This run uses the ASAP7 PDK with modified .lib files. The gates' delay, capacitance and power values were changed, so the results differ from those of the original ASAP7. The other PDK files (.lef, .gds, wire RC) are unchanged.

**src/rtl/nand_op_sequencer.sv**
```systemverilog
// Multi-cycle bitwise logic unit: one shared W-bit NAND stage is stepped through
// the NAND-only conversion network of the selected operation, one evaluation per cycle.
module nand_op_sequencer #(
  parameter int W     = 4,
  parameter int CNT_W = 16
) (
  input  logic             clk,
  input  logic             rst,
  input  logic             start,
  input  logic [2:0]       op,
  input  logic [W-1:0]     a,
  input  logic [W-1:0]     b,
  output logic             busy,
  output logic             done,
  output logic [W-1:0]     y,
  output logic [CNT_W-1:0] nand_count
);

  // Handshake: start is a request accepted on any rising edge where busy=0;
  // done pulses for one cycle alongside the y update and never otherwise.
  typedef enum logic {IDLE, RUN} state_t;

  state_t       state, state_nxt;
  logic [2:0]   step, op_r, n_steps;
  logic [W-1:0] a_r, b_r, t1, t2, t3;
  logic [W-1:0] nx, nz, nres;
  logic [1:0]   dst;
  logic         last;

  always_comb begin
    case (op_r)
      3'b000:  n_steps = 3'd1;
      3'b001:  n_steps = 3'd2;
      3'b010:  n_steps = 3'd3;
      3'b011:  n_steps = 3'd4;
      3'b100:  n_steps = 3'd4;
      3'b101:  n_steps = 3'd5;
      3'b110:  n_steps = 3'd1;
      default: n_steps = 3'd2;
    endcase
  end

  assign last = (step == n_steps - 3'd1);

  // Operand routing into the shared stage; dst names the temp written on non-final steps.
  always_comb begin
    nx  = a_r;
    nz  = a_r;
    dst = 2'd1;
    case (op_r)
      3'b000: ;
      3'b001: begin
        if (step == 3'd0) nz = b_r;
        else begin nx = t1; nz = t1; end
      end
      3'b010, 3'b011: begin
        case (step)
          3'd0:    dst = 2'd1;
          3'd1:    begin nx = b_r; nz = b_r; dst = 2'd2; end
          3'd2:    begin nx = t1;  nz = t2;  dst = 2'd3; end
          default: begin nx = t3;  nz = t3; end
        endcase
      end
      3'b100, 3'b101: begin
        case (step)
          3'd0:    begin nz = b_r; dst = 2'd1; end
          3'd1:    begin nz = t1;  dst = 2'd2; end
          3'd2:    begin nx = b_r; nz = t1; dst = 2'd3; end
          3'd3:    begin nx = t2;  nz = t3; dst = 2'd1; end
          default: begin nx = t1;  nz = t1; end
        endcase
      end
      3'b110: nz = b_r;
      default: begin
        if (step != 3'd0) begin nx = t1; nz = t1; end
      end
    endcase
  end

  assign nres = ~(nx & nz);

  always_ff @(posedge clk or posedge rst) begin
    if (rst) state <= IDLE;
    else     state <= state_nxt;
  end

  always_comb begin
    state_nxt = state;
    case (state)
      IDLE:    if (start) state_nxt = RUN;
      default: if (last)  state_nxt = IDLE;
    endcase
  end

  always_comb begin
    busy = (state == RUN);
  end

  always_ff @(posedge clk or posedge rst) begin
    if (rst) begin
      step       <= '0;
      op_r       <= '0;
      a_r        <= '0;
      b_r        <= '0;
      t1         <= '0;
      t2         <= '0;
      t3         <= '0;
      y          <= '0;
      done       <= 1'b0;
      nand_count <= '0;
    end else begin
      done <= 1'b0;
      if (state == IDLE) begin
        if (start) begin
          op_r <= op;
          a_r  <= a;
          b_r  <= b;
          step <= '0;
        end
      end else begin
        step       <= step + 3'd1;
        nand_count <= nand_count + CNT_W'(1);
        if (last) begin
          y    <= nres;
          done <= 1'b1;
        end else begin
          case (dst)
            2'd1:    t1 <= nres;
            2'd2:    t2 <= nres;
            default: t3 <= nres;
          endcase
        end
      end
    end
  end

endmodule

```
**config.mk**
```make
export PLATFORM = asap7
export DESIGN_NAME = nand_op_sequencer
export DESIGN_NICKNAME = d
export VERILOG_FILES = /design/src/rtl/nand_op_sequencer.sv
export SDC_FILE = /design/constraint.sdc
export NUM_CORES = 1
export LEC_CHECK = 0
export ABC_AREA = 1
export BUFFER_PORTS_ARGS = -buffer_cell BUFx4_ASAP7_75t_R
export CORE_MARGIN = 1
export CORE_UTILIZATION = 48
export CORNER = TC
export DETAILED_ROUTE_END_ITERATION = 10
export GPL_TIMING_DRIVEN = 0
export PLACE_DENSITY_LB_ADDON = 0.12
export SYNTH_ARGS = -nofsm -noshare
export SYNTH_HDL_FRONTEND = slang
export SYNTH_SLANG_ARGS = --single-unit
export TC_NLDM_LIB_FILES = /design/modified/asap7sc7p5t_AO_RVT_TT_nldm_211120.lib /design/modified/asap7sc7p5t_INVBUF_RVT_TT_nldm_220122.lib /design/modified/asap7sc7p5t_OA_RVT_TT_nldm_211120.lib /design/modified/asap7sc7p5t_SIMPLE_RVT_TT_nldm_211120.lib /design/modified/asap7sc7p5t_SEQ_RVT_TT_nldm_220123.lib
export TNS_END_PERCENT = 100
```
**constraint.sdc**
```tcl
# times in ps, capacitances in fF
create_clock -name clk -period 300 [get_ports clk]
set_input_delay 0 -clock clk [delete_from_list [all_inputs] [get_ports clk]]
set_output_delay 0 -clock clk [all_outputs]
set_load 3 [all_outputs]
```
**asap7_excerpts/config.mk**
```make
# Excerpt of asap7/config.mk
# A value set with ?= is a default, which the design's own settings replace.
export DONT_USE_CELLS          = *x1p*_ASAP7* *xp*_ASAP7*
export DONT_USE_CELLS          += SDF* ICG*
export MIN_ROUTING_LAYER       ?= M2
export MIN_CLK_ROUTING_LAYER   ?= M4
export MAX_ROUTING_LAYER       ?= M7
```
**asap7_excerpts/tech.lef**
```lef
# Excerpt of asap7/lef/asap7_tech_1x_201209.lef
LAYER M2
  TYPE ROUTING ;
  DIRECTION HORIZONTAL ;
  WIDTH 0.018 ;
  PITCH 0.045 0.036 ;
END M2
LAYER M3
  TYPE ROUTING ;
  DIRECTION VERTICAL ;
  PITCH 0.036 ;
  WIDTH 0.018 ;
END M3
LAYER M4
  TYPE ROUTING ;
  DIRECTION HORIZONTAL ;
  PITCH 0.048 ;
  WIDTH 0.024 ;
END M4
LAYER M5
  TYPE ROUTING ;
  DIRECTION VERTICAL ;
  PITCH 0.048 ;
  WIDTH 0.024 ;
END M5
LAYER M6
  TYPE ROUTING ;
  DIRECTION HORIZONTAL ;
  PITCH 0.064 ;
  WIDTH 0.032 ;
END M6
LAYER M7
  TYPE ROUTING ;
  DIRECTION VERTICAL ;
  PITCH 0.064 ;
  WIDTH 0.032 ;
  TYPE ROUTING ;
  DIRECTION VERTICAL ;
END M7
# Excerpt of asap7/lef/asap7sc7p5t_28_R_1x_220121a.lef
SITE asap7sc7p5t
  CLASS CORE ;
  SIZE 0.054 BY 0.270 ;
END asap7sc7p5t
```
**asap7_excerpts/setRC.tcl**
```tcl
# Excerpt of asap7/setRC.tcl
# kohm/um and fF/um, for estimates until the routed wires are extracted.
set_layer_rc -layer M2 -resistance 4.62311E-02 -capacitance 1.84542E-01
set_layer_rc -layer M3 -resistance 3.63251E-02 -capacitance 1.53955E-01
set_layer_rc -layer M4 -resistance 2.03083E-02 -capacitance 1.89434E-01
set_layer_rc -layer M5 -resistance 1.93005E-02 -capacitance 1.71593E-01
set_layer_rc -layer M6 -resistance 1.18619E-02 -capacitance 1.76146E-01
set_layer_rc -layer M7 -resistance 1.25311E-02 -capacitance 1.47030E-01
set_wire_rc -signal -resistance 3.23151E-02 -capacitance 1.73323E-01
set_wire_rc -clock -resistance 5.13971E-02 -capacitance 1.44549E-01
```
**asap7_excerpts/modified/cells.lib**
```liberty
/* modified .lib (not the original values) */
/* An excerpt, not the whole library; the values are the modified ones that the flow read. Cells:
   for some kinds of gate, the type with the most instances after synthesis of the first run. Some
   cells of the worst setup path after layout of the first run are included. Delay tables are given
   for some arcs of that path, cut to the rows and columns near its slews and loads. Further tables
   are examples, with their first few index points only. All files have the units and conditions of
   the first. Everything else is left out. */
/* /design/modified/asap7sc7p5t_AO_RVT_TT_nldm_211120.lib (modified) */
library (asap7sc7p5t_AO_RVT_TT_nldm_211120) {
  delay_model : table_lookup;
  capacitive_load_unit (1,ff);
  leakage_power_unit : "1pW";
  time_unit : "1ps";
  voltage_unit : "1V";
  nom_voltage : 0.7;
  lu_table_template (delay_template_7x7_x1) {
    variable_1 : input_net_transition;
    variable_2 : total_output_net_capacitance;
  }
  power_lut_template (power_template_7x7_x1) {
    variable_1 : input_transition_time;
    variable_2 : total_output_net_capacitance;
  }
  cell (AOI21x1_ASAP7_75t_R) {
    area : 0.11664;
    leakage_power () {
      value : 166.316;
    }
    pin (Y) {
      direction : output;
      function : "(!A1 * !B) + (!A2 * !B)";
      max_capacitance : 23.04;
      timing () {
        related_pin : "A1";
        timing_sense : negative_unate;
        timing_type : combinational;
        cell_rise (delay_template_7x7_x1) {
          index_1 ("10, 20, 40");
          index_2 ("2.88, 5.76, 11.52");
          values ( \
            "26.6387, 41.8528, 72.0087", \
            "30.0475, 45.4072, 75.6668", \
            "36.5391, 52.3226, 82.6817" \
          );
        }
      }
      internal_power () {
        related_pin : "B";
        when : "(!A1 * !A2)";
        rise_power (power_template_7x7_x1) {
          index_1 ("5, 10");
          index_2 ("0.36, 0.72");
          values ( \
            "0.142048, 0.144258", \
            "0.138831, 0.14158" \
          );
        }
      }
    }
    pin (A1) {
      direction : input;
      capacitance : 0.912266;
    }
    pin (A2) {
      direction : input;
      capacitance : 0.789897;
    }
    pin (B) {
      direction : input;
      capacitance : 0.930183;
    }
  }
}
/* /design/modified/asap7sc7p5t_INVBUF_RVT_TT_nldm_220122.lib (modified) */
library (asap7sc7p5t_INVBUF_RVT_TT_nldm_211120) {
  lu_table_template (delay_template_7x7_x1) {
    variable_1 : input_net_transition;
    variable_2 : total_output_net_capacitance;
  }
  cell (BUFx2_ASAP7_75t_R) {
    area : 0.0729;
    leakage_power () {
      value : 133.697;
    }
    pin (Y) {
      direction : output;
      function : "A";
      max_capacitance : 92.16;
    }
    pin (A) {
      direction : input;
      capacitance : 0.560993;
    }
  }
  cell (BUFx6f_ASAP7_75t_R) {
    area : 0.1458;
    pin (Y) {
      direction : output;
      function : "A";
      max_capacitance : 184.32;
      timing () {
        related_pin : "A";
        timing_sense : positive_unate;
        timing_type : combinational;
        cell_fall (delay_template_7x7_x1) {
          index_1 ("20, 40");
          index_2 ("2.88, 5.76");
          values ( \
            "25.2999, 27.9399", \
            "32.4557, 35.2267" \
          );
        }
      }
    }
    pin (A) {
      direction : input;
      capacitance : 1.26301;
    }
  }
  cell (INVx1_ASAP7_75t_R) {
    area : 0.04374;
    leakage_power () {
      value : 56.7863;
    }
    pin (Y) {
      direction : output;
      function : "!A";
      max_capacitance : 46.08;
    }
    pin (A) {
      direction : input;
      capacitance : 0.526939;
    }
  }
  cell (INVx5_ASAP7_75t_R) {
    area : 0.10206;
    pin (Y) {
      direction : output;
      function : "!A";
      max_capacitance : 184.32;
      timing () {
        related_pin : "A";
        timing_sense : negative_unate;
        timing_type : combinational;
        cell_rise (delay_template_7x7_x1) {
          index_1 ("10, 20, 40");
          index_2 ("2.88, 5.76, 11.52");
          values ( \
            "10.2217, 13.3904, 19.4145", \
            "13.5148, 17.7219, 24.2967", \
            "18.0215, 23.9389, 32.852" \
          );
        }
      }
    }
    pin (A) {
      direction : input;
      capacitance : 2.47137;
    }
  }
}
/* /design/modified/asap7sc7p5t_OA_RVT_TT_nldm_211120.lib (modified) */
library (asap7sc7p5t_OA_RVT_TT_nldm_211120) {
  lu_table_template (delay_template_7x7_x1) {
    variable_1 : input_net_transition;
    variable_2 : total_output_net_capacitance;
  }
  cell (OAI21x1_ASAP7_75t_R) {
    area : 0.11664;
    leakage_power () {
      value : 100.861;
    }
    pin (Y) {
      direction : output;
      function : "(!A1 * !A2) + (!B)";
      max_capacitance : 46.08;
      timing () {
        related_pin : "A1";
        timing_sense : negative_unate;
        timing_type : combinational;
        cell_rise (delay_template_7x7_x1) {
          index_1 ("5, 10");
          index_2 ("0.72, 1.44");
          values ( \
            "14.8775, 18.9812", \
            "17.062, 21.2069" \
          );
        }
      }
    }
    pin (A1) {
      direction : input;
      capacitance : 1.12352;
    }
    pin (A2) {
      direction : input;
      capacitance : 0.962022;
    }
    pin (B) {
      direction : input;
      capacitance : 1.2632;
    }
  }
}
/* /design/modified/asap7sc7p5t_SIMPLE_RVT_TT_nldm_211120.lib (modified) */
library (asap7sc7p5t_SIMPLE_RVT_TT_nldm_211120) {
  lu_table_template (delay_template_7x7_x1) {
    variable_1 : input_net_transition;
    variable_2 : total_output_net_capacitance;
  }
  power_lut_template (power_template_7x7_x1) {
    variable_1 : input_transition_time;
    variable_2 : total_output_net_capacitance;
  }
  cell (AND3x1_ASAP7_75t_R) {
    area : 0.08748;
    leakage_power () {
      value : 118.897;
    }
    pin (Y) {
      direction : output;
      function : "(A * B * C)";
      max_capacitance : 46.08;
      timing () {
        related_pin : "A";
        timing_sense : positive_unate;
        timing_type : combinational;
        cell_rise (delay_template_7x7_x1) {
          index_1 ("5, 10, 20");
          index_2 ("0.72, 1.44, 2.88");
          values ( \
            "23.6555, 27.7404, 34.7265", \
            "25.0549, 29.191, 36.0968", \
            "28.1503, 32.1675, 39.1414" \
          );
        }
      }
    }
    pin (A) {
      direction : input;
      capacitance : 0.513087;
    }
    pin (B) {
      direction : input;
      capacitance : 0.481123;
    }
    pin (C) {
      direction : input;
      capacitance : 0.480492;
    }
  }
  cell (NAND2x1_ASAP7_75t_R) {
    area : 0.08748;
    leakage_power () {
      value : 81.1996;
    }
    pin (Y) {
      direction : output;
      function : "(!A) + (!B)";
      max_capacitance : 46.08;
      timing () {
        related_pin : "B";
        timing_sense : negative_unate;
        timing_type : combinational;
        cell_fall (delay_template_7x7_x1) {
          index_1 ("10, 20");
          index_2 ("0.72, 1.44");
          values ( \
            "11.1569, 14.0761", \
            "13.9956, 17.9591" \
          );
        }
      }
    }
    pin (A) {
      direction : input;
      capacitance : 0.901067;
    }
    pin (B) {
      direction : input;
      capacitance : 0.901201;
    }
  }
  cell (NOR2x1_ASAP7_75t_R) {
    area : 0.08748;
    leakage_power () {
      value : 50.0583;
    }
    pin (Y) {
      direction : output;
      function : "(!A * !B)";
      max_capacitance : 46.08;
      timing () {
        related_pin : "B";
        timing_sense : negative_unate;
        timing_type : combinational;
        cell_fall (delay_template_7x7_x1) {
          index_1 ("40, 80");
          index_2 ("0.72, 1.44, 2.88");
          values ( \
            "13.9033, 17.8127, 23.8459", \
            "18.3714, 23.6241, 31.945" \
          );
        }
      }
      internal_power () {
        related_pin : "B";
        rise_power (power_template_7x7_x1) {
          index_1 ("5, 10, 20");
          index_2 ("0.72, 1.44, 2.88");
          values ( \
            "0.221239, 0.225574, 0.22869", \
            "0.214224, 0.220896, 0.222747", \
            "0.209408, 0.212964, 0.216913" \
          );
        }
      }
    }
    pin (A) {
      direction : input;
      capacitance : 0.971319;
    }
    pin (B) {
      direction : input;
      capacitance : 0.986665;
    }
  }
  cell (OR3x1_ASAP7_75t_R) {
    area : 0.08748;
    leakage_power () {
      value : 104.714;
    }
    pin (Y) {
      direction : output;
      function : "(A) + (B) + (C)";
      max_capacitance : 46.08;
      timing () {
        related_pin : "A";
        timing_sense : positive_unate;
        timing_type : combinational;
        cell_rise (delay_template_7x7_x1) {
          index_1 ("5, 10");
          index_2 ("0.72, 1.44");
          values ( \
            "21.0214, 25.8567", \
            "23.669, 28.4951" \
          );
        }
      }
    }
    pin (A) {
      direction : input;
      capacitance : 0.538273;
    }
    pin (B) {
      direction : input;
      capacitance : 0.503286;
    }
    pin (C) {
      direction : input;
      capacitance : 0.503547;
    }
  }
  cell (TIEHIx1_ASAP7_75t_R) {
    area : 0.04374;
    leakage_power () {
      value : 0.876833;
    }
    pin (H) {
      direction : output;
      function : "1";
    }
  }
  cell (XOR2x2_ASAP7_75t_R) {
    area : 0.16038;
    leakage_power () {
      value : 323.048;
    }
    pin (Y) {
      direction : output;
      function : "(A * !B) + (!A * B)";
      max_capacitance : 92.16;
      timing () {
        related_pin : "A";
        timing_sense : positive_unate;
        timing_type : combinational;
        when : "!B";
        cell_rise (delay_template_7x7_x1) {
          index_1 ("5, 10");
          index_2 ("1.44, 2.88");
          values ( \
            "28.2207, 33.0068", \
            "29.6986, 34.4814" \
          );
        }
      }
    }
    pin (A) {
      direction : input;
      capacitance : 0.884004;
    }
    pin (B) {
      direction : input;
      capacitance : 0.93315;
    }
  }
}
/* /design/modified/asap7sc7p5t_SEQ_RVT_TT_nldm_220123.lib (modified) */
library (asap7sc7p5t_SEQ_RVT_TT_nldm_220123) {
  lu_table_template (delay_template_7x7) {
    variable_1 : input_net_transition;
    variable_2 : total_output_net_capacitance;
  }
  power_lut_template (passive_power_template_7x1) {
    variable_1 : input_transition_time;
  }
  cell (DFFASRHQNx1_ASAP7_75t_R) {
    area : 0.37908;
    leakage_power () {
      value : 282.784;
    }
    pin (QN) {
      direction : output;
      function : "IQN";
      max_capacitance : 46.08;
      timing () {
        related_pin : "CLK";
        timing_sense : non_unate;
        timing_type : rising_edge;
        cell_fall (delay_template_7x7) {
          index_1 ("40, 80");
          index_2 ("0.72, 1.44");
          values ( \
            "64.3041, 70.2595", \
            "72.6669, 78.6421" \
          );
        }
      }
    }
    pin (CLK) {
      direction : input;
      capacitance : 0.518447;
      internal_power () {
        when : "(!D * !RESETN * !SETN * !QN)";
        rise_power (passive_power_template_7x1) {
          index_1 ("5, 10, 20");
          values ( \
            "0.261674, 0.258826, 0.254043" \
          );
        }
      }
    }
    pin (D) {
      direction : input;
      capacitance : 0.62908;
    }
    pin (RESETN) {
      direction : input;
      capacitance : 0.828565;
    }
    pin (SETN) {
      direction : input;
      capacitance : 1.20898;
    }
    ff (IQN,IQNN) {
      clear : "!SETN";
      clocked_on : "CLK";
      next_state : "!D";
      preset : "!RESETN";
    }
  }
}
```
The following results are with the modified .lib, not the original.
=== The excerpt's cells in the synthesized netlist of the first run ===
{| class="wikitable"
|+ Cells by type
! cell !! number !! area of all instances (µm²)
|-
| NOR2x1 || 144 || 12.597
|-
| INVx1 || 53 || 2.318
|-
| DFFASRHQNx1 || 48 || 18.196
|-
| AOI21x1 || 26 || 3.033
|-
| AND3x1 || 19 || 1.662
|-
| NAND2x1 || 17 || 1.487
|-
| XOR2x2 || 14 || 2.245
|-
| BUFx2 || 5 || 0.364
|-
| BUFx6f || 4 || 0.583
|-
| OAI21x1 || 3 || 0.350
|-
| OR3x1 || 2 || 0.175
|-
| TIEHIx1 || 1 || 0.044
|-
| types not in the excerpt (17) || 77 || 9.783
|-
| total || 413 || 52.838
|}

=== Worst setup path after layout of the first run, arc by arc ===
With extracted wires. A load is pins plus wire; the timer also models wire resistance, so a delay can differ from the table's value at that load.

* Path kind: register to register
* Clock arrival at the launching flip-flop: 75.0 ps

{| class="wikitable"
|+ Arcs
! cell !! timing arc !! transitions !! wire delay to the input (ps) !! input transition (ps) !! output load (fF) !! cell delay (ps)
|-
| DFFASRHQNx1 || CLK->QN || rise->fall || 0.0 || 62.5 || 1.32 || 73.9
|-
| BUFx6f || A->Y || fall->fall || 0.1 || 27.0 || 4.23 || 28.9
|-
| INVx5 || A->Y || fall->rise || 0.5 || 12.2 || 5.36 || 13.7
|-
| BUFx6f || A->Y || rise->rise || 0.4 || 17.0 || 6.31 || 25.2
|-
| NOR2x2 || A->Y || rise->fall || 1.2 || 17.1 || 5.87 || 18.3
|-
| AOI21x1 || A1->Y || fall->rise || 0.3 || 26.2 || 5.47 || 45.7
|-
| NOR2x1 || B->Y || rise->fall || 0.8 || 75.1 || 1.07 || 20.3
|-
| NOR2x1 || A->Y || fall->rise || 0.1 || 21.4 || 0.94 || 13.4
|-
| NAND2x1 || B->Y || rise->fall || 0.1 || 13.5 || 1.00 || 13.4
|-
| AOI21x1 || A1->Y || fall->rise || 0.1 || 15.1 || 5.91 || 43.6
|-
| NOR2x1 || A->Y || rise->fall || 2.1 || 80.8 || 1.09 || 24.6
|-
| NOR2x1 || A->Y || fall->rise || 0.1 || 24.5 || 0.85 || 13.5
|}

* Arrival time: 415.2 ps
* Required time: 357.0 ps
* Slack: -58.2 ps

The following results are with the modified .lib, not the original.
==> report_table.html, run 1 <==
<table>
<tr><th>Metric</th><th>Value</th></tr>
<tr><th colspan="2">Cells and area</th></tr>
<tr><td>Area growth from synthesis to layout</td><td>34.4%</td></tr>
<tr><td>Post-route cell area</td><td>about 71 um2</td></tr>
<tr><td>Final-layout fill cell count</td><td>582</td></tr>
<tr><td>Most frequent cells in the layout</td><td>135 x NOR2x1, 50 x INVx1, 48 x DFFASRHQNx1, 48 x TIEHIx1, 47 x BUFx2</td></tr>
<tr><td>Final Net Count</td><td>593</td></tr>
<tr><td>Fraction of layout cells with a size suffix above 1</td><td>32.8%</td></tr>
<tr><td>Most common cell after layout, fill and taps aside</td><td>NOR2x1</td></tr>
<tr><td>Antenna Diode Count</td><td>0</td></tr>
<tr><th colspan="2">Timing</th></tr>
<tr><td>Setup violation total in the final timing report</td><td>18</td></tr>
<tr><td>Final Hold Violating Endpoints</td><td>0</td></tr>
<tr><td>Count of final max-slew check failures</td><td>0</td></tr>
<tr><td>Post-layout min period</td><td>358 ps</td></tr>
<tr><td>RSZ-0062 raised after global routing</td><td>yes</td></tr>
<tr><td>Final worst slack</td><td>-58.2 ps</td></tr>
<tr><td>Achievable Freq</td><td>roughly 2800 MHz</td></tr>
<tr><td>Worst setup skew after layout</td><td>8.63 ps</td></tr>
<tr><td>Fraction of the cycle the final worst path needs</td><td>119%</td></tr>
<tr><td>Actual slew at the worst max-slew pin</td><td>84.9 ps</td></tr>
<tr><td>Setup TNS</td><td>-952 ps</td></tr>
<tr><td>Relative slew slack</td><td>~73%</td></tr>
<tr><td>Hold slack</td><td>just over 6 ps</td></tr>
<tr><th colspan="2">Routing</th></tr>
<tr><td>Total Routed Length</td><td>1.08 mm</td></tr>
<tr><td>Routed length per instance</td><td>between 1.5 and 2 um</td></tr>
<tr><td>Total via count after detailed routing</td><td>3907</td></tr>
<tr><td>Violation count after the first detailed-routing iteration</td><td>69</td></tr>
<tr><td>Detailed-route vias per instance</td><td>5.96</td></tr>
<tr><td>Drt pass-1 iters</td><td>3</td></tr>
<tr><td>Residual DRC</td><td>0</td></tr>
<tr><td>Antenna-violating nets left</td><td>0</td></tr>
<tr><th colspan="2">Clocking</th></tr>
<tr><td>Number of clock sinks</td><td>48</td></tr>
<tr><td>H-tree depth</td><td>2</td></tr>
<tr><td>Total CTS buffers</td><td>5</td></tr>
<tr><td>Clk root buf</td><td>BUFx2</td></tr>
<tr><td>Clock slew seen by the registers of the worst setup and hold paths</td><td>62 ps</td></tr>
<tr><td>Worst skew pair latency</td><td>75 ps</td></tr>
<tr><td>CTS tree</td><td>done</td></tr>
<tr><td>Longest Clk Path Bufs</td><td>2</td></tr>
<tr><th colspan="2">Critical path</th></tr>
<tr><td>Cell Chain, Critical Path</td><td>BUFx6f, INVx5, BUFx6f, NOR2x2, AOI21x1, NOR2x1, NOR2x1, NAND2x1, AOI21x1, NOR2x1, NOR2x1</td></tr>
<tr><td>Reg2Reg Depth</td><td>11</td></tr>
<tr><td>Crit Path Class</td><td>flop to flop</td></tr>
<tr><td>End point of the critical path</td><td>y[3]</td></tr>
<tr><td>Critical path capture point type</td><td>flop</td></tr>
<tr><td>Bufs and invs on worst path</td><td>3</td></tr>
<tr><td>Count of cell instances traversed by the critical path</td><td>11</td></tr>
<tr><td>Origin of the worst setup path</td><td>step[1]</td></tr>
<tr><td>Crit path largest cell delay</td><td>about 74 ps</td></tr>
<tr><td>Most frequent CP cell</td><td>NOR2x1</td></tr>
<tr><td>Data arrival, critical path</td><td>415 ps</td></tr>
<tr><td>CP max-delay cell</td><td>DFFASRHQNx1</td></tr>
<tr><td>Flop2flop setup slack</td><td>-58 ps</td></tr>
<tr><td>CP delay by family, top</td><td>simple AND/OR/NAND/NOR gates</td></tr>
<tr><td>Crit Reg-Reg Endpoint</td><td>y[3]</td></tr>
<tr><td>Data required time of the worst path</td><td>357 ps</td></tr>
<tr><td>Largest fanout on the critical path</td><td>5</td></tr>
<tr><td>Startpoint type of the worst setup path</td><td>flop</td></tr>
<tr><td>Worst r2r src</td><td>step[1]</td></tr>
<tr><th colspan="2">Global route</th></tr>
<tr><td>Pin count of the biggest net entering global routing</td><td>23</td></tr>
<tr><td>Total overflow reported by the global router</td><td>0</td></tr>
<tr><td>Number of global-route vias before repair</td><td>3814</td></tr>
<tr><td>Overall fraction of global-route tracks in use</td><td>9.12%</td></tr>
<tr><td>Global-route wire length before repair</td><td>approximately 1.8 mm</td></tr>
<tr><th colspan="2">Die</th></tr>
<tr><td>Die outline height</td><td>12.5 um</td></tr>
<tr><td>Die width</td><td>12.5 um</td></tr>
<tr><td>Area of the core region</td><td>107 um2</td></tr>
<tr><td>Initial Util</td><td>roughly half</td></tr>
<tr><td>Full die area</td><td>about 160 um2</td></tr>
<tr><td>I/O pin total</td><td>36</td></tr>
<tr><td>Row count</td><td>38</td></tr>
<tr><th colspan="2">Power and ir drop</th></tr>
<tr><td>Pwr Density</td><td>around 21000 mW/mm2</td></tr>
<tr><td>Max rail drop VDD</td><td>slightly below 8 mV</td></tr>
<tr><td>Leakage dissipation</td><td>approximately 50 nW</td></tr>
<tr><th colspan="2">Synthesis</th></tr>
<tr><td>Number of distinct library cells after synthesis</td><td>29</td></tr>
<tr><td>Total of warnings raised by yosys</td><td>1</td></tr>
<tr><td>Number of standard cells after synthesis</td><td>413</td></tr>
<tr><td>Sequential area share after synthesis</td><td>roughly 34%</td></tr>
<tr><td>Synth Cell Area</td><td>52.8 um2</td></tr>
<tr><td>Flops &amp; latches, synth</td><td>48</td></tr>
<tr><td>Synthesized area divided by synthesized cell count</td><td>0.128 um2</td></tr>
<tr><th colspan="2">Outcome</th></tr>
<tr><td>Violations in the final reports</td><td>negative setup slack</td></tr>
<tr><td>Run status</td><td>finished with violations</td></tr>
<tr><th colspan="2">Placed design</th></tr>
<tr><td>Placed wire-length estimate</td><td>800 um</td></tr>
<tr><td>Cell area reported after detailed placement</td><td>61.6 um2</td></tr>
<tr><td>Global placement routability congestion</td><td>0.573</td></tr>
<tr><td>Number of buffer cells added on primary ports</td><td>35</td></tr>
<tr><th colspan="2">Job</th></tr>
<tr><td>Count of max-cap constraint violations</td><td>0</td></tr>
<tr><th colspan="2">Worst hold path</th></tr>
<tr><td>Type of the tightest min-delay check</td><td>input pin to flop</td></tr>
</table>
metal layers:
metal / track usage [%] / part of all wire, % / up-vias / routed length (um)
M2: 20.5 / 39 / 2171 / 425
M6: 0 / 0 / 0 / 0
M1: - / - / 1551 / -
M5: 2.44 / 2.7 / 0 / 29
M4: 2.02 / 5.6 / 29 / 60
M3: 19.3 / 52 / 156 / 565
M7: 0 / 0 / - / 0
where the power goes:
part	total (W)	internal (W)	switching (W)	leakage (nW)
clock	0.0000881	0.0000159	0.0000722	0.776
sequential	0.000346	0.000272	0.0000735	8.23
combinational	0.00109	0.000386	0.000699	40.9
worst reg2reg max path, stage by stage, from the launching register on:
cell	delay (ps)
DFFASRHQNx1	74
BUFx6f	29
INVx5	14
BUFx6f	26
NOR2x2	20
AOI21x1	46
NOR2x1	21
NOR2x1	13
NAND2x1	13
AOI21x1	44
NOR2x1	27
NOR2x1	14
cell usage after synthesis:
master,instances,area (um2)
NOR2x1,144,12.6
INVx1,53,2.32
DFFASRHQNx1,48,18.2
NOR3x1,32,5.13
AOI21x1,26,3.03
AND3x1,19,1.66
NAND2x1,17,1.49
XOR2x2,14,2.25
AO21x1,12,1.05
INVx2,6,0.350
AND4x1,5,0.510
BUFx2,5,0.365
BUFx6f,4,0.583
AND2x2,3,0.262
NAND2x2,3,0.437
OAI21x1,3,0.350
AO22x1,2,0.262
AOI211x1,2,0.350
BUFx3,2,0.175
INVx3,2,0.146
INVx4,2,0.175
OR3x1,2,0.175
BUFx4f,1,0.117
INVx6,1,0.117
NOR2x2,1,0.146
NOR3x2,1,0.292
OR2x2,1,0.0875
TIEHIx1,1,0.0437
XOR2x1,1,0.175
worst min-delay path by stage:
stage,from,endpoint,cells after the start
5_1_grt,start,step[0],5
6_report,start,step[0],5
3_5_place_dp,rst,b_r[3],2
3_3_place_gp,op[1],op_r[1],2
2_1_floorplan,start,busy,2
4_1_cts,start,step[0],5
cell families after synthesis:
family	after synthesis	share of synthesized area, %
other	1	0.0828
xor gates and xnor gates	15	4.58
buffers and inverters	76	8.22
DFF	48	34.4
and+or+nand+nor	228	43.1
AOI/OAI and AO/OA	45	9.55
what timing repair did:
action,in CTS,in global routing
hold buffers,40,0
hold endpoints to repair,41,0
pin swaps,28,22
resized for setup,35,5
setup buffers,30,5
endpoints found under the setup margin,22,20
state kept, by name, indices dropped and copies added, names as in the netlist:
signal / cells
busy: 1
a_r: 4
t2: 4
step: 3
op_r: 3
done: 1
y: 4
t3: 4
t1: 4
nand_count: 16
b_r: 4
per-stage QoR:
stage	total power [W]	utilization [%]	setup WS [ps]	instances
after floorplan	0.00116	-	-33.0	460
after global placement	0.00128	57.1	-71.7	571
after detailed placement	0.00129	57.6	-74.4	573
after CTS	0.00150	65.7	-59.8	651
after global routing	0.00159	66.4	-71.6	656
final	0.00152	66.4	-58.2	656
area by class of cell:
class                      count  area [um2]  share of cell area [%]
clock buffer                   5       0.365                   0.513
tap                           76        2.22                    3.12
sequential                    48        18.2                    25.6
buffer                        12        1.60                    2.26
timing repair buffer         112        10.5                    14.8
clock inverter                 3       0.525                   0.739
inverter                      64        3.35                    4.72
multi-input combinational    288        32.2                    45.3
tie                           48        2.10                    2.96
(Power assumes the default switching activity.)
==> run 2: changes to the inputs <==
CORE_UTILIZATION = 33   (was 48)
SLEW_MARGIN = 20   (was unset)
The following results are with the modified .lib, not the original.
==> report_table.html, run 2 (same netlist as run 1, synthesis figures left out) <==
<table>
<tr><th>Metric</th><th>Value</th></tr>
<tr><th colspan="2">Routing</th></tr>
<tr><td>Total via count after detailed routing</td><td>3816 (-2.3%)</td></tr>
<tr><td>Detailed-route vias per instance</td><td>5.67 (-4.8%)</td></tr>
<tr><td>Antenna-violating nets left</td><td>0 (unchanged)</td></tr>
<tr><td>Drt pass-1 iters</td><td>2 (-1)</td></tr>
<tr><td>Total Routed Length</td><td>1.16 mm (+7.4%)</td></tr>
<tr><td>Residual DRC</td><td>0 (unchanged)</td></tr>
<tr><td>Violation count after the first detailed-routing iteration</td><td>82 (+19%)</td></tr>
<tr><td>Routed length per instance</td><td>1.73 um (+4.7%)</td></tr>
<tr><th colspan="2">Outcome</th></tr>
<tr><td>Run status</td><td>finished with violations</td></tr>
<tr><td>Violations in the final reports</td><td>negative setup slack</td></tr>
<tr><th colspan="2">Cells and area</th></tr>
<tr><td>Most frequent cells in the layout</td><td>140 x NOR2x1, 51 x INVx1, 48 x DFFASRHQNx1, 48 x TIEHIx1, 41 x BUFx2</td></tr>
<tr><td>Area growth from synthesis to layout</td><td>34.4% (about the same)</td></tr>
<tr><td>Final-layout fill cell count</td><td>860 (+48%)</td></tr>
<tr><td>Finished Layout Cells</td><td>673 (+2.6%)</td></tr>
<tr><td>Antenna Diode Count</td><td>0 (unchanged)</td></tr>
<tr><td>Most common cell after layout, fill and taps aside</td><td>NOR2x1</td></tr>
<tr><td>Max reg flops</td><td>16 (unchanged)</td></tr>
<tr><td>Final Net Count</td><td>594 (+0.17%)</td></tr>
<tr><td>Largest register by flop count</td><td>nand_count</td></tr>
<tr><td>Post-layout utilization of the core</td><td>45.5% (-21 points)</td></tr>
<tr><td>Fraction of layout cells with a size suffix above 1</td><td>31.5% (-1.3 points)</td></tr>
<tr><th colspan="2">Critical path</th></tr>
<tr><td>Crit path largest cell delay</td><td>68 ps (-6 ps)</td></tr>
<tr><td>Data required time of the worst path</td><td>357 ps (about the same)</td></tr>
<tr><td>Critical path capture point type</td><td>flop</td></tr>
<tr><td>Cell Chain, Critical Path</td><td>BUFx6f, INVx5, NOR2x2, BUFx3, AOI211x1, NOR2x1, NOR3x2, NAND2x2, INVx6, NOR2x1, NOR2x1</td></tr>
<tr><td>Crit Path Class</td><td>flop to flop</td></tr>
<tr><td>Flop2flop setup slack</td><td>-52 ps (+6 ps)</td></tr>
<tr><td>Largest fanout on the critical path</td><td>6 (+1)</td></tr>
<tr><td>Startpoint type of the worst setup path</td><td>flop</td></tr>
<tr><td>CP max-delay cell</td><td>DFFASRHQNx1</td></tr>
<tr><td>Data arrival, critical path</td><td>409 ps (-6 ps)</td></tr>
<tr><td>Most frequent CP cell</td><td>NOR2x1</td></tr>
<tr><th colspan="2">Placed design</th></tr>
<tr><td>Placed cell count</td><td>589 (+2.8%)</td></tr>
<tr><td>Placed wire-length estimate</td><td>848 um (+6.0%)</td></tr>
<tr><td>Worst slack, placed</td><td>-82.2 ps (-7.74 ps)</td></tr>
<tr><td>Number of buffer cells added on primary ports</td><td>35 (unchanged)</td></tr>
<tr><td>Global placement routability congestion</td><td>0.540 (-5.7%)</td></tr>
<tr><th colspan="2">Global route</th></tr>
<tr><td>Number of global-route vias before repair</td><td>3794 (-0.52%)</td></tr>
<tr><td>Pin count of the biggest net entering global routing</td><td>26 (+13%)</td></tr>
<tr><td>Global-route wire length before repair</td><td>1.86 mm (+3.8%)</td></tr>
<tr><td>Total overflow reported by the global router</td><td>0 (unchanged)</td></tr>
<tr><td>Overall fraction of global-route tracks in use</td><td>6.98% (-2.1 points)</td></tr>
<tr><th colspan="2">Die</th></tr>
<tr><td>I/O pin total</td><td>36 (unchanged)</td></tr>
<tr><td>Area of the core region</td><td>156 um2 (+46%)</td></tr>
<tr><td>Initial Util</td><td>33.8% (-16 points)</td></tr>
<tr><td>Die outline height</td><td>14.7 um (+17%)</td></tr>
<tr><td>Row count</td><td>46 (+21%)</td></tr>
<tr><td>Full die area</td><td>215 um2 (+38%)</td></tr>
<tr><td>Die width</td><td>14.7 um (+17%)</td></tr>
<tr><th colspan="2">Timing</th></tr>
<tr><td>Final worst slack</td><td>-52.4 ps (+5.79 ps)</td></tr>
<tr><td>Fraction of the cycle the final worst path needs</td><td>117% (-1.9 points)</td></tr>
<tr><td>Post-layout min period</td><td>352 ps (-5.79 ps)</td></tr>
<tr><td>RSZ-0062 raised after global routing</td><td>yes</td></tr>
<tr><td>Count of final max-slew check failures</td><td>0 (unchanged)</td></tr>
<tr><td>Setup TNS</td><td>-823 ps (+129 ps)</td></tr>
<tr><td>Achievable Freq</td><td>2840 MHz (+1.6%)</td></tr>
<tr><td>Relative slew slack</td><td>72.1% (-1.3 points)</td></tr>
<tr><td>Final Hold Violating Endpoints</td><td>0 (unchanged)</td></tr>
<tr><td>Actual slew at the worst max-slew pin</td><td>89.2 ps (+4.23 ps)</td></tr>
<tr><td>Setup violation total in the final timing report</td><td>18 (unchanged)</td></tr>
<tr><td>Worst setup skew after layout</td><td>5.02 ps (-3.61 ps)</td></tr>
<tr><th colspan="2">Clocking</th></tr>
<tr><td>Longest Clk Path Bufs</td><td>2 (unchanged)</td></tr>
<tr><td>CTS tree</td><td>done</td></tr>
<tr><td>Clock slew seen by the registers of the worst setup and hold paths</td><td>36 ps (-27 ps)</td></tr>
<tr><td>Worst skew pair latency</td><td>74 ps (about the same)</td></tr>
<tr><td>Clk root buf</td><td>BUFx4</td></tr>
<tr><td>Total CTS buffers</td><td>5 (unchanged)</td></tr>
<tr><td>H-tree depth</td><td>2 (unchanged)</td></tr>
<tr><td>Number of clock sinks</td><td>48 (unchanged)</td></tr>
<tr><th colspan="2">Power and ir drop</th></tr>
<tr><td>Share of total power in sequential cells</td><td>22.6% (-0.2 points)</td></tr>
<tr><td>Max rail drop VDD</td><td>4.03 mV (-48%)</td></tr>
<tr><td>Cell Int Power</td><td>0.000689 W (+2.2%)</td></tr>
<tr><td>Overall power</td><td>0.00154 W (+1.1%)</td></tr>
<tr><td>Pwr Density</td><td>21600 mW/mm2 (+1.1%)</td></tr>
<tr><td>Portion of total power attributed to combinational logic</td><td>71.1% (-0.3 points)</td></tr>
<tr><td>Clock share of power</td><td>6.2% (+0.4 points)</td></tr>
<tr><td>Sw frac</td><td>55.1% (-0.47 points)</td></tr>
<tr><td>Power dissipated by switching net loads</td><td>0.000847 W (+0.27%)</td></tr>
<tr><td>Leakage dissipation</td><td>50.1 nW (+0.34%)</td></tr>
<tr><th colspan="2">Worst hold path</th></tr>
<tr><td>Type of the tightest min-delay check</td><td>input pin to flop</td></tr>
<tr><th colspan="2">Job</th></tr>
<tr><td>Count of max-cap constraint violations</td><td>0 (unchanged)</td></tr>
</table>
## run 2: path summary, 6_finish.rpt
path	startpoint	cells past startpoint	end
min in group asynchronous	rst	6	nand_count[8]
max	op_r[1]	11	y[0]
max in group asynchronous	rst	7	t1[2]
min	start	5	busy
min reg2reg	y[1]	3	y[1]
max reg2reg	op_r[1]	11	y[0]
## run 2: metrics by stage
step	cell area [um2]	hold WS (ps)
finish	71.0	4.99
global route	71.0	3.58
CTS	69.4	0.180
detailed placement	62.2	42.0
global placement	61.6	44.4
floorplan	55.3	11.6
## run 2: layer usage
metal | vias to the layer above | wire length, um | track usage (%)
M7 | - | 0 | 0
M6 | 0 | 0 | 0
M5 | 0 | 24 | 1.57
M4 | 28 | 63 | 1.86
M3 | 130 | 605 | 14.8
M2 | 2104 | 467 | 15.5
M1 | 1554 | - | -
## run 2: cell type report
| class | instances | area (um2) | area share, % |
|---|---|---|---|
| multi-input combinational | 288 | 31.5 | 44.4 |
| sequential | 48 | 18.2 | 25.6 |
| timing repair buffer | 113 | 10.7 | 15.1 |
| inverter | 64 | 3.34 | 4.70 |
| tap | 92 | 2.68 | 3.78 |
| tie | 48 | 2.10 | 2.96 |
| buffer | 12 | 1.65 | 2.32 |
| clock buffer | 6 | 0.627 | 0.883 |
| clock inverter | 2 | 0.204 | 0.287 |
## run 2: repair_timing
action / 4_1_cts / 5_1_grt
endpoints found under the setup margin: 22 / 22
setup buffers: 27 / 11
pin swaps: 19 / 18
hold buffers: 37 / 1
hold endpoints to repair: 63 / 1
resized for setup: 20 / 9
## run 2: worst max-delay path: cells and delay by family, from the launching register on
family / cells / cell delay, ps
simple gates: 6 / 136
buf+inv: 4 / 99
flops: 1 / 68
compound gates: 1 / 25
## run 2: power groups by stage
stage | logic, W | clock network, W | registers (W)
after floorplan | 0.000820 | 0 | 0.000339
after global placement | 0.000943 | 0 | 0.000354
after detailed placement | 0.000948 | 0 | 0.000354
after CTS | 0.00107 | 0.0000994 | 0.000347
after global routing | 0.00115 | 0.000105 | 0.000352
final | 0.00109 | 0.0000960 | 0.000348
==> run 3: changes to the inputs <==
ABC_AREA = 0   (was 1)
The following results are with the modified .lib, not the original.
==> report_table.html, run 3 <==
<table>
<tr><th>Metric</th><th>Value</th></tr>
<tr><th colspan="2">Critical path</th></tr>
<tr><td>Cell Chain, Critical Path</td><td>OR5x1, OR4x1, OR5x1, OR4x1, OR2x2, XNOR2x1</td></tr>
<tr><td>Crit path largest cell delay</td><td>92 ps (+23 ps)</td></tr>
<tr><td>CP delay by family, top</td><td>simple AND/OR/NAND/NOR gates</td></tr>
<tr><td>Data arrival, critical path</td><td>538 ps (+129 ps)</td></tr>
<tr><td>Largest fanout on the critical path</td><td>3 (-3)</td></tr>
<tr><td>Origin of the worst setup path</td><td>nand_count[3]</td></tr>
<tr><td>Crit Path Class</td><td>flop to flop</td></tr>
<tr><td>Crit Reg-Reg Endpoint</td><td>nand_count[15]</td></tr>
<tr><td>CP max-delay cell</td><td>OR5x1</td></tr>
<tr><td>Bufs and invs on worst path</td><td>0 (-4)</td></tr>
<tr><td>Reg2Reg Depth</td><td>6 (-5)</td></tr>
<tr><td>Startpoint type of the worst setup path</td><td>flop</td></tr>
<tr><td>Critical path capture point type</td><td>flop</td></tr>
<tr><td>Worst r2r src</td><td>nand_count[3]</td></tr>
<tr><td>Flop2flop setup slack</td><td>-182 ps (-129 ps)</td></tr>
<tr><td>Data required time of the worst path</td><td>356 ps (about the same)</td></tr>
<tr><th colspan="2">Placed design</th></tr>
<tr><td>Placed wire-length estimate</td><td>923 um (+8.8%)</td></tr>
<tr><td>Placed cell count</td><td>540 (-8.3%)</td></tr>
<tr><td>Global placement routability congestion</td><td>0.608 (+13%)</td></tr>
<tr><td>Number of buffer cells added on primary ports</td><td>35 (unchanged)</td></tr>
<tr><th colspan="2">Clocking</th></tr>
<tr><td>Clk root buf</td><td>BUFx4</td></tr>
<tr><td>Total CTS buffers</td><td>5 (unchanged)</td></tr>
<tr><td>CTS tree</td><td>done</td></tr>
<tr><td>H-tree depth</td><td>2 (unchanged)</td></tr>
<tr><td>Clock slew seen by the registers of the worst setup and hold paths</td><td>35 ps (about the same)</td></tr>
<tr><td>Number of clock sinks</td><td>48 (unchanged)</td></tr>
<tr><td>Worst skew pair latency</td><td>75 ps (about the same)</td></tr>
<tr><td>Longest Clk Path Bufs</td><td>2 (unchanged)</td></tr>
<tr><th colspan="2">Cells and area</th></tr>
<tr><td>Largest register by flop count</td><td>nand_count</td></tr>
<tr><td>Final-layout fill cell count</td><td>755 (-12%)</td></tr>
<tr><td>Max reg flops</td><td>16 (unchanged)</td></tr>
<tr><td>Fraction of layout cells with a size suffix above 1</td><td>45.2% (+14 points)</td></tr>
<tr><td>Area growth from synthesis to layout</td><td>33.0%</td></tr>
<tr><td>Most frequent cells in the layout</td><td>48 x DFFASRHQNx1, 48 x TIEHIx1, 40 x BUFx4</td></tr>
<tr><td>Post-layout utilization of the core</td><td>45.2% (-0.27 points)</td></tr>
<tr><td>Antenna Diode Count</td><td>0 (unchanged)</td></tr>
<tr><td>Finished Layout Cells</td><td>603 (-10%)</td></tr>
<tr><td>Final Net Count</td><td>528 (-11%)</td></tr>
<tr><th colspan="2">Timing</th></tr>
<tr><td>Fraction of the cycle the final worst path needs</td><td>161% (+43 points)</td></tr>
<tr><td>Relative slew slack</td><td>70.0% (-2.2 points)</td></tr>
<tr><td>Post-layout min period</td><td>482 ps (+129 ps)</td></tr>
<tr><td>Setup TNS</td><td>-2817 ps (-1994 ps)</td></tr>
<tr><td>Final Hold Violating Endpoints</td><td>0 (unchanged)</td></tr>
<tr><td>Achievable Freq</td><td>2080 MHz (-27%)</td></tr>
<tr><td>RSZ-0062 raised after global routing</td><td>yes</td></tr>
<tr><td>Final worst slack</td><td>-182 ps (-129 ps)</td></tr>
<tr><td>Worst setup skew after layout</td><td>5.29 ps (+0.270 ps)</td></tr>
<tr><td>Actual slew at the worst max-slew pin</td><td>96.1 ps (+6.90 ps)</td></tr>
<tr><td>Count of final max-slew check failures</td><td>0 (unchanged)</td></tr>
<tr><td>Setup violation total in the final timing report</td><td>27 (+9)</td></tr>
<tr><th colspan="2">Synthesis</th></tr>
<tr><td>Count leader, synth</td><td>DFFASRHQNx1</td></tr>
<tr><td>Most instantiated flip-flop cell in the synthesis netlist</td><td>DFFASRHQNx1</td></tr>
<tr><td>Number of standard cells after synthesis</td><td>368 (-11%)</td></tr>
<tr><td>Synthesized area divided by synthesized cell count</td><td>0.133 um2 (+3.7%)</td></tr>
<tr><td>Total of warnings raised by yosys</td><td>1 (unchanged)</td></tr>
<tr><td>Top cells by area in the synthesized netlist</td><td>DFFASRHQNx1 37%, OA21x2 5.6%, AO21x1 5.4%</td></tr>
<tr><td>Sequential area share after synthesis</td><td>37.3% (+2.8 points)</td></tr>
<tr><td>Synth async-reset ratio</td><td>100% (unchanged)</td></tr>
<tr><td>Synth Cell Area</td><td>48.8 um2 (-7.6%)</td></tr>
<tr><td>Flops &amp; latches, synth</td><td>48 (unchanged)</td></tr>
<tr><td>Top cell type's share of synthesized area</td><td>37.3% (+2.8 points)</td></tr>
<tr><td>Number of distinct library cells after synthesis</td><td>29 (unchanged)</td></tr>
<tr><td>Most common library cells after synthesis</td><td>48 x DFFASRHQNx1, 43 x INVx1, 30 x AO21x1</td></tr>
<tr><td>Cell accounting for the most synthesized area</td><td>DFFASRHQNx1</td></tr>
<tr><th colspan="2">Die</th></tr>
<tr><td>Full die area</td><td>201 um2 (-6.6%)</td></tr>
<tr><td>Area of the core region</td><td>144 um2 (-8.0%)</td></tr>
<tr><td>I/O pin total</td><td>36 (unchanged)</td></tr>
<tr><td>Initial Util</td><td>34.0% (+0.17 points)</td></tr>
<tr><td>Row count</td><td>44 (-4.3%)</td></tr>
<tr><td>Die outline height</td><td>14.2 um (-3.3%)</td></tr>
<tr><td>Die width</td><td>14.2 um (-3.3%)</td></tr>
<tr><th colspan="2">Routing</th></tr>
<tr><td>Drt pass-1 iters</td><td>4 (+2)</td></tr>
<tr><td>Residual DRC</td><td>0 (unchanged)</td></tr>
<tr><td>Total via count after detailed routing</td><td>4180 (+9.5%)</td></tr>
<tr><td>Detail Route M3 WL</td><td>667 um (+10%)</td></tr>
<tr><td>Total M4 wirelength after detailed routing</td><td>116 um (+84%)</td></tr>
<tr><td>M2 wire length</td><td>522 um (+12%)</td></tr>
<tr><td>Total Routed Length</td><td>1.34 mm (+16%)</td></tr>
<tr><td>Routed length per instance</td><td>2.23 um (+29%)</td></tr>
<tr><td>Violation count after the first detailed-routing iteration</td><td>118 (+44%)</td></tr>
<tr><td>Detailed-route vias per instance</td><td>6.93 (+22%)</td></tr>
<tr><td>Antenna-violating nets left</td><td>0 (unchanged)</td></tr>
<tr><th colspan="2">Global route</th></tr>
<tr><td>Number of global-route vias before repair</td><td>3791 (-0.079%)</td></tr>
<tr><td>Pin count of the biggest net entering global routing</td><td>22 (-15%)</td></tr>
<tr><td>Global-route wire length before repair</td><td>2.01 mm (+7.9%)</td></tr>
<tr><td>Total overflow reported by the global router</td><td>0 (unchanged)</td></tr>
<tr><td>Overall fraction of global-route tracks in use</td><td>8.33% (+1.4 points)</td></tr>
<tr><th colspan="2">Job</th></tr>
<tr><td>Count of max-cap constraint violations</td><td>0 (unchanged)</td></tr>
<tr><th colspan="2">Power and ir drop</th></tr>
<tr><td>Leakage dissipation</td><td>53.4 nW (+6.6%)</td></tr>
<tr><td>Max rail drop VDD</td><td>3.70 mV (-8.3%)</td></tr>
<tr><td>Pwr Density</td><td>21300 mW/mm2 (-1.7%)</td></tr>
<tr><th colspan="2">Outcome</th></tr>
<tr><td>Run status</td><td>finished with violations</td></tr>
<tr><td>Violations in the final reports</td><td>negative setup slack</td></tr>
<tr><th colspan="2">Worst hold path</th></tr>
<tr><td>Start point of the worst min-delay path</td><td>b[2]</td></tr>
<tr><td>Sink of the worst hold path</td><td>b_r[2]</td></tr>
<tr><td>Hold-critical path depth</td><td>4 (-1)</td></tr>
<tr><td>Type of the tightest min-delay check</td><td>input pin to flop</td></tr>
</table>
-- run 3: cell types whose count changed after synthesis, sizes merged, moves of 18 or more --
| cell | change |
|---|---|
| OR3 | +23 |
| OA21 | +27 |
| NOR2 | -134 |
| AOI21 | -25 |
| NOR3 | -33 |
| AO21 | +18 |
| INV | -21 |
-- run 3: per-layer routing --
layer,track usage (%),part of all wire (%),up-vias
M1,-,-,1546
M2,18.7,39,2344
M3,17.2,50,256
M4,1.95,8.6,34
M5,2.54,2.6,0
M6,0,0,0
M7,0,0,-
-- run 3: worst reg2reg max path, stage by stage, from the launching register on --
cell         delay [ps]
DFFASRHQNx1          69
OR5x1                92
OR4x1                75
OR5x1                86
OR4x1                75
OR2x2                49
XNOR2x1              18
-- run 3: metrics by stage --
| stage | area [um2] | setup WS, ps | power, W | hold WS [ps] |
|---|---|---|---|---|
| after CTS | 64.0 | -192 | 0.00136 | 2.84 |
| final | 64.9 | -182 | 0.00138 | 5.56 |
| after floorplan | 51.6 | -203 | 0.00104 | 20.0 |
| after global routing | 64.9 | -194 | 0.00144 | 1.38 |
| after global placement | 57.8 | -230 | 0.00120 | 49.8 |
| after detailed placement | 58.3 | -231 | 0.00121 | 29.0 |
-- run 3: where the power goes --
group | switching, W | internal (W) | total (W)
Sequential | 0.0000900 | 0.000287 | 0.000377
Combinational | 0.000512 | 0.000395 | 0.000907
Clock | 0.0000726 | 0.0000237 | 0.0000963
Total | 0.000674 | 0.000706 | 0.00138
-- run 3: how the worst max path moves through the flow --
stage                                end  slack [ps]  cells past startpoint
after floorplan           nand_count[15]        -203                      6
after global placement    nand_count[15]        -230                      6
after detailed placement  nand_count[15]        -231                      6
after CTS                 nand_count[15]        -192                      6
after global routing      nand_count[15]        -194                      6
final                     nand_count[15]        -182                      6
-- run 3: final cells by class --
cell class              count  area (um2)  area share, %
well taps                  88        2.57           3.95
tie cells                  48        2.10           3.23
clock buffers               6       0.627          0.965
clock inverters             2       0.204          0.314
plain buffers              18        2.36           3.64
flip-flops and latches     48        18.2           28.0
inverters                  43        2.14           3.30
multi-input cells         254        27.5           42.3
repair buffers             96        9.26           14.3
-- run 3: cells by family after synthesis --
logic type	after synthesis	synth area share [%]
xor+xnor	16	5.29
other cells	1	0.0896
compound gates	110	26.0
flops	48	37.3
simple gates	128	24.2
buf+inv	65	7.14
-- run 3: repair_timing --
item | CTS | global route
resized for setup | 32 | 6
hold buffers | 28 | 0
pin swaps | 48 | 30
setup endpoints to repair | 40 | 40
setup buffers | 20 | 9
gates cloned | 3 | 0
hold endpoints to repair | 62 | 0
